===== config.mk =====
export PLATFORM = asap7
export DESIGN_NAME = appmul_recovery_ctrl
export DESIGN_NICKNAME = d
export VERILOG_FILES = /design/src/rtl/appmul_pkg.sv /design/src/rtl/serial_chunk_adder.sv /design/src/rtl/appmul_recovery_ctrl.sv
export SDC_FILE = /design/constraint.sdc
export NUM_CORES = 1
export LEC_CHECK = 0
export ABC_AREA = 1
export BUFFER_PORTS_ARGS = -buffer_cell BUFx2_ASAP7_75t_R
export CELL_PAD_IN_SITES_DETAIL_PLACEMENT = 0
export CELL_PAD_IN_SITES_GLOBAL_PLACEMENT = 1
export CORE_ASPECT_RATIO = 1.2
export CORE_MARGIN = 1
export CORE_UTILIZATION = 49
export CORNER = WC
export CTS_CLUSTER_DIAMETER = 50
export DETAILED_ROUTE_END_ITERATION = 7
export GPL_TIMING_DRIVEN = 0
export PLACE_DENSITY = 0.95
export SLEW_MARGIN = 20
export SYNTH_ARGS = -nofsm -noshare
export SYNTH_HDL_FRONTEND = slang
export SYNTH_SLANG_ARGS = --single-unit

===== constraint.sdc =====
# times in ps, capacitances in fF
create_clock -name clk -period 1780 [get_ports clk]
set_input_delay 178 -clock clk [delete_from_list [all_inputs] [get_ports clk]]
set_output_delay 178 -clock clk [all_outputs]
set_load 1 [all_outputs]

===== src/rtl/appmul_pkg.sv =====
`default_nettype none
// ============================================================================
// Module      : appmul_pkg
// Description : Shared types and default widths for the approximate-multiplier
//               recovery controller.
// Revision    : 1.0 - initial release
// ============================================================================
// Core invariant: core_p + core_err == exact product (mod 2^PW). Adding the
// error term back onto the approximate product therefore yields the exact
// product, and any carry out of the top chunk is discarded.
package appmul_pkg;

    localparam int c_OP_W  = 16;
    localparam int c_PW    = 2 * c_OP_W;
    localparam int c_CHUNK = 8;

    typedef enum logic [1:0] {
        ST_IDLE    = 2'd0,
        ST_WAIT    = 2'd1,
        ST_RECOVER = 2'd2,
        ST_DONE    = 2'd3
    } state_t;

endpackage
`default_nettype wire


===== src/rtl/serial_chunk_adder.sv =====
`default_nettype none
// ============================================================================
// Module      : serial_chunk_adder
// Description : Holds the captured approximate product and error term and,
//               when started, adds them CHUNK bits per cycle (N cycles).
// Revision    : 1.0 - initial release
// ============================================================================
module serial_chunk_adder
    import appmul_pkg::*;
#(
    parameter int PW    = c_PW,
    parameter int CHUNK = c_CHUNK
) (
    input  logic          clk,
    input  logic          rst_n,
    input  logic          i_load,
    input  logic [PW-1:0] i_p,
    input  logic [PW-1:0] i_e,
    input  logic          i_start,
    output logic          o_busy,
    output logic          o_done,
    output logic [PW-1:0] o_p
);

    localparam int c_N     = PW / CHUNK;
    localparam int c_IDX_W = (c_N > 1) ? $clog2(c_N) : 1;
    localparam logic [c_IDX_W-1:0] c_LAST = c_IDX_W'(c_N - 1);

    logic [PW-1:0]      r_p;
    logic [PW-1:0]      r_e;
    logic               r_carry;
    logic [c_IDX_W-1:0] r_idx;
    logic               r_busy;
    logic [CHUNK:0]     w_sum;

    // Sum of the current chunk pair plus the carry from the previous chunk
    always_comb begin
        w_sum = {1'b0, r_p[r_idx*CHUNK +: CHUNK]}
              + {1'b0, r_e[r_idx*CHUNK +: CHUNK]}
              + {{CHUNK{1'b0}}, r_carry};
    end

    // Load captures the core outputs; while busy, one chunk is replaced per cycle
    always_ff @(posedge clk or negedge rst_n) begin
        if (!rst_n) begin
            r_p     <= '0;
            r_e     <= '0;
            r_carry <= 1'b0;
            r_idx   <= '0;
            r_busy  <= 1'b0;
        end else if (i_load) begin
            r_p     <= i_p;
            r_e     <= i_e;
            r_carry <= 1'b0;
            r_idx   <= '0;
            r_busy  <= i_start;
        end else if (r_busy) begin
            r_p[r_idx*CHUNK +: CHUNK] <= w_sum[CHUNK-1:0];
            if (r_idx == c_LAST) begin
                // Final carry-out is dropped: the result is modulo 2^PW
                r_carry <= 1'b0;
                r_idx   <= '0;
                r_busy  <= 1'b0;
            end else begin
                r_carry <= w_sum[CHUNK];
                r_idx   <= r_idx + 1'b1;
            end
        end
    end

    assign o_busy = r_busy;
    assign o_done = r_busy && (r_idx == c_LAST);
    assign o_p    = r_p;

endmodule
`default_nettype wire


===== src/rtl/appmul_recovery_ctrl.sv =====
`default_nettype none
// ============================================================================
// Module      : appmul_recovery_ctrl
// Description : Sequences operand pairs through an external approximate
//               multiplier, optionally adds back its error term, returns the
//               result over valid/ready and counts non-zero error terms.
// Revision    : 1.0 - initial release
// ============================================================================
module appmul_recovery_ctrl
    import appmul_pkg::*;
#(
    parameter int OP_W     = c_OP_W,
    parameter int PW       = c_PW,
    parameter int CHUNK    = c_CHUNK,
    parameter int CORE_LAT = 1,
    parameter int CNT_W    = 16
) (
    input  logic             clk,
    input  logic             rst_n,
    input  logic             in_valid,
    output logic             in_ready,
    input  logic [OP_W-1:0]  in_a,
    input  logic [OP_W-1:0]  in_b,
    input  logic             in_recover,
    output logic             out_valid,
    input  logic             out_ready,
    output logic [PW-1:0]    out_p,
    output logic             out_recovered,
    output logic [OP_W-1:0]  core_a,
    output logic [OP_W-1:0]  core_b,
    input  logic [PW-1:0]    core_p,
    input  logic [PW-1:0]    core_err,
    input  logic             clr_cnt,
    output logic [CNT_W-1:0] err_cnt
);

    localparam int c_WCNT_W = (CORE_LAT > 1) ? $clog2(CORE_LAT) : 1;
    localparam logic [c_WCNT_W-1:0] c_WLOAD = c_WCNT_W'(CORE_LAT - 1);

    state_t              r_state;
    logic [c_WCNT_W-1:0] r_wcnt;
    logic                r_rec;
    logic                r_in_ready;
    logic                r_out_valid;
    logic [PW-1:0]       r_out_p;
    logic                r_out_rec;
    logic [OP_W-1:0]     r_core_a;
    logic [OP_W-1:0]     r_core_b;
    logic [CNT_W-1:0]    r_err_cnt;

    logic                w_sample;
    logic                w_add_busy;
    logic                w_add_done;
    logic [PW-1:0]       w_add_p;

    // Core outputs are valid in the last wait cycle
    assign w_sample = (r_state == ST_WAIT) && (r_wcnt == '0);

    serial_chunk_adder #(
        .PW    (PW),
        .CHUNK (CHUNK)
    ) u_adder (
        .clk     (clk),
        .rst_n   (rst_n),
        .i_load  (w_sample),
        .i_p     (core_p),
        .i_e     (core_err),
        .i_start (r_rec),
        .o_busy  (w_add_busy),
        .o_done  (w_add_done),
        .o_p     (w_add_p)
    );

    // Operation sequencing and both handshakes, all outputs registered
    always_ff @(posedge clk or negedge rst_n) begin
        if (!rst_n) begin
            r_state     <= ST_IDLE;
            r_wcnt      <= '0;
            r_rec       <= 1'b0;
            r_in_ready  <= 1'b1;
            r_out_valid <= 1'b0;
            r_out_p     <= '0;
            r_out_rec   <= 1'b0;
            r_core_a    <= '0;
            r_core_b    <= '0;
        end else begin
            case (r_state)
                ST_IDLE: begin
                    if (in_valid) begin
                        r_core_a   <= in_a;
                        r_core_b   <= in_b;
                        r_rec      <= in_recover;
                        r_wcnt     <= c_WLOAD;
                        r_in_ready <= 1'b0;
                        r_state    <= ST_WAIT;
                    end
                end
                ST_WAIT: begin
                    if (r_wcnt == '0) begin
                        r_state <= r_rec ? ST_RECOVER : ST_DONE;
                    end else begin
                        r_wcnt <= r_wcnt - 1'b1;
                    end
                end
                ST_RECOVER: begin
                    if (w_add_done || !w_add_busy) begin
                        r_state <= ST_DONE;
                    end
                end
                ST_DONE: begin
                    if (!r_out_valid) begin
                        r_out_valid <= 1'b1;
                        r_out_p     <= w_add_p;
                        r_out_rec   <= r_rec;
                    end else if (out_ready) begin
                        r_out_valid <= 1'b0;
                        r_in_ready  <= 1'b1;
                        r_state     <= ST_IDLE;
                    end
                end
                default: r_state <= ST_IDLE;
            endcase
        end
    end

    // Saturating count of non-zero error terms; clear wins over increment
    always_ff @(posedge clk or negedge rst_n) begin
        if (!rst_n) begin
            r_err_cnt <= '0;
        end else if (clr_cnt) begin
            r_err_cnt <= '0;
        end else if (w_sample && (core_err != '0) && (r_err_cnt != {CNT_W{1'b1}})) begin
            r_err_cnt <= r_err_cnt + 1'b1;
        end
    end

    assign in_ready      = r_in_ready;
    assign out_valid     = r_out_valid;
    assign out_p         = r_out_p;
    assign out_recovered = r_out_rec;
    assign core_a        = r_core_a;
    assign core_b        = r_core_b;
    assign err_cnt       = r_err_cnt;

endmodule
`default_nettype wire


==> impl_metrics.tcl <==
set metrics [dict create \
    layout-drive-gt1-share 0.255 \
    ctsHoldBuffers 0 \
    clock_path_buffers 2 \
    synth-seq-area-share 0.459 \
    status "finished, final reports clean" \
    drt-total-wl_um 2830 \
    wl_m4_um 279 \
    clockRootBuffer "BUFx4" \
    p_per_area_nw_per_um2 3360 \
    wl_m2_um 959 \
    design_area_sq_um 158 \
    cts_setup_buffers 0 \
    drt_iter0_drc 212 \
    fp.coreArea_sq_um 257 \
    post-route-min-period_ps 796 \
    rsz0062_at_grt "false" \
    drc 0 \
    rows 65 \
    tns_ps 0 \
    netlist_instances 924 \
    grt_util_all_layers 0.107 \
    worst_slew_pin_slew_ps 147 \
    clk_latency_ps 128 \
    ys.flop_type "DFFASRHQNx1" \
    ys_types 43 \
    diodes 0 \
    placed_cell_area_sq_um 152 \
    cts_tree "built" \
    layout.nets 1386 \
    grt_pass1_wl_um 4430 \
    max_cap_violations 0 \
    p_leak_uw 1.47 \
    io_pins 185 \
    cts.repair.resized 0 \
    cp-start-kind "flop" \
    cts.sinks 154 \
    endpoint_kind "flop" \
    worstSetupPathType "flop to flop" \
    die_w_um 16.7 \
    path_clk_slew_ps 24 \
    syn_area_per_cell_sq_um 0.138 \
    detail-route-antenna-nets 0 \
    gp_congestion 0.597 \
    final.period_utilization 0.447 \
    die_h_um 19.6 \
    hold_viol 0 \
    cts_buffers 17 \
    max_freq_mhz 1260 \
    overflow 0 \
    routed_via_density 6.44 \
    finalMaxSlewViolations 0 \
    cts_max_level 4 \
    cp.arrival_ps 886 \
    vias 9181 \
    areaGrowthSynthToFinish_pct 24.1 \
    relSlewSlack 0.540 \
    skew_ps 8.73 \
    place_hpwl_um 2260 \
    die_area_sq_um 328 \
    crit_fanout 10 \
    power_uw 530 \
    async_reset_ff_frac 1.00 \
    path_cells "INVx4 -> BUFx4f -> NOR2x1 -> INVx1 -> OA22x2 -> OA221x2 -> FAx1 -> FAx1 -> INVx1 -> MAJx2 -> AOI21x1 -> XOR2x2 -> NAND2x1 -> AOI22x1" \
    hp-class "input pin to asynchronous set/reset pin" \
    wl_m3_um 1450 \
    worstPathRequired_ps 1869 \
    drt_first_pass_iters 4 \
    first_global_vias 8638 \
    start_util 0.495 \
    worst_path_largest_cell_delay_ps 116 \
    synth-warning-count 1 \
    port-buffer-count 183 \
    wire_per_inst_um 1.99 \
    peakVddDrop_mv 1.29 \
    mappedNetlistArea_sq_um 127 \
    setup_viol 0 \
    grt_max_degree 46 \
    slowest_stage "DFFASRHQNx1" \
    synth_seq_cells 154 \
]
-- sequential cells by signal (all words and copies together) (netlist names) --
name,count
core_a,16
core_b,16
err_cnt,16
in_ready,1
out_p,32
out_recovered,1
out_valid,1
r_rec,1
r_state,2
u_adder.o_busy,1
u_adder.o_p,32
u_adder.r_carry,1
u_adder.r_e,32
u_adder.r_idx,2
-- where the power goes --
part	internal, uW	switching (uW)	leakage (uW)	total, uW
Clock	41.7	33.0	0.104	74.8
Combinational	129	169	1.01	300
Sequential	129	27.0	0.352	156
Total	300	229	1.47	530
-- placed cells by master (no fill, tap or decap), drive strengths merged, types with 13 or more instances in the layout --
cell type	instances
AND2	13
DFFASRHQN	154
AOI21	42
OAI21	47
TIEHI	154
AO21	112
BUF	250
OA21	18
NAND2	61
AND3	18
NOR2	182
INV	165
AOI22	13
-- synthesized netlist by cell type (all sizes together), types with 4 or more instances --
master	count	area, sq um
AOI211	5	0.875
OR4	9	0.919
XOR2	9	1.44
NOR2	182	16.3
AO32	9	1.05
AO21	112	9.80
NAND3	4	0.642
OA21	18	1.84
AO221	5	0.729
AOI21	42	4.90
DFFASRHQN	154	58.4
BUF	42	4.14
INV	156	6.95
OAI21	47	5.48
NAND2	61	5.80
AND2	13	1.20
AOI22	13	1.90
OR3	7	0.612
AND3	18	1.57
-- cell type report --
class / count / area (sq um)
Fill cell: 1420 / 99.1
Sequential cell: 154 / 58.4
Multi-Input combinational cell: 571 / 57.6
Timing Repair Buffer: 186 / 14.6
Inverter: 156 / 6.95
Tie cell: 154 / 6.74
Clock buffer: 22 / 4.30
Buffer: 42 / 4.14
Tap cell: 130 / 3.79
Clock inverter: 10 / 1.20
-- through the flow --
stage | hold slack, ps | std cells | worst slack, ps | utilization
floorplan | 80.1 | 1077 | 1065 | -
global placement | 85.0 | 1390 | 978 | 0.588
detailed placement | 85.4 | 1393 | 990 | 0.593
CTS | 53.0 | 1425 | 987 | 0.614
global route | 45.3 | 1425 | 961 | 0.614
finish | 53.9 | 1425 | 984 | 0.614
-- logic make-up after synthesis --
logic type	Yosys count	share of synthesized area
AO/OA/AOI/OAI	257	0.217
other	1	0.000344
flip-flops	154	0.459
adder cells (fa/ha/maj)	3	0.00425
AND/OR/NAND/NOR	299	0.217
XOR/XNOR	12	0.0151
buffers and inverters	198	0.0873
-- path summary, 6_finish.rpt --
check	startpoint	to	slack [ps]	depth (start not counted)
max reg2reg	u_adder.r_idx[0]	u_adder.o_p[12]	984	14
min reg2reg	in_ready	in_ready	86	1
min in group clk	in_b[8]	core_b[8]	78	2
max	u_adder.r_idx[0]	u_adder.o_p[12]	984	14
min	rst_n	out_p[8]	54	1
max in group asynchronous	rst_n	err_cnt[6]	1504	4
-- critical path: cells and delay by family, from the launching register on --
family / cells / cell delay, ps
buffers and inverters: 4 / 180
adder cells (fa/ha/maj): 3 / 177
AO/OA/AOI/OAI: 4 / 146
flip-flops: 1 / 116
AND/OR/NAND/NOR: 2 / 69
XOR/XNOR: 1 / 68
-- routing by layer --
metal	vias to the layer above	GRT usage	share of wire
M1	3505	-	-
M2	5004	0.224	0.34
M3	547	0.223	0.51
M4	125	0.0377	0.099
M5	0	0.0362	0.050
M6	0	0	0
M7	-	0	0
No activity file was read; power rests on OpenSTA's default activity.
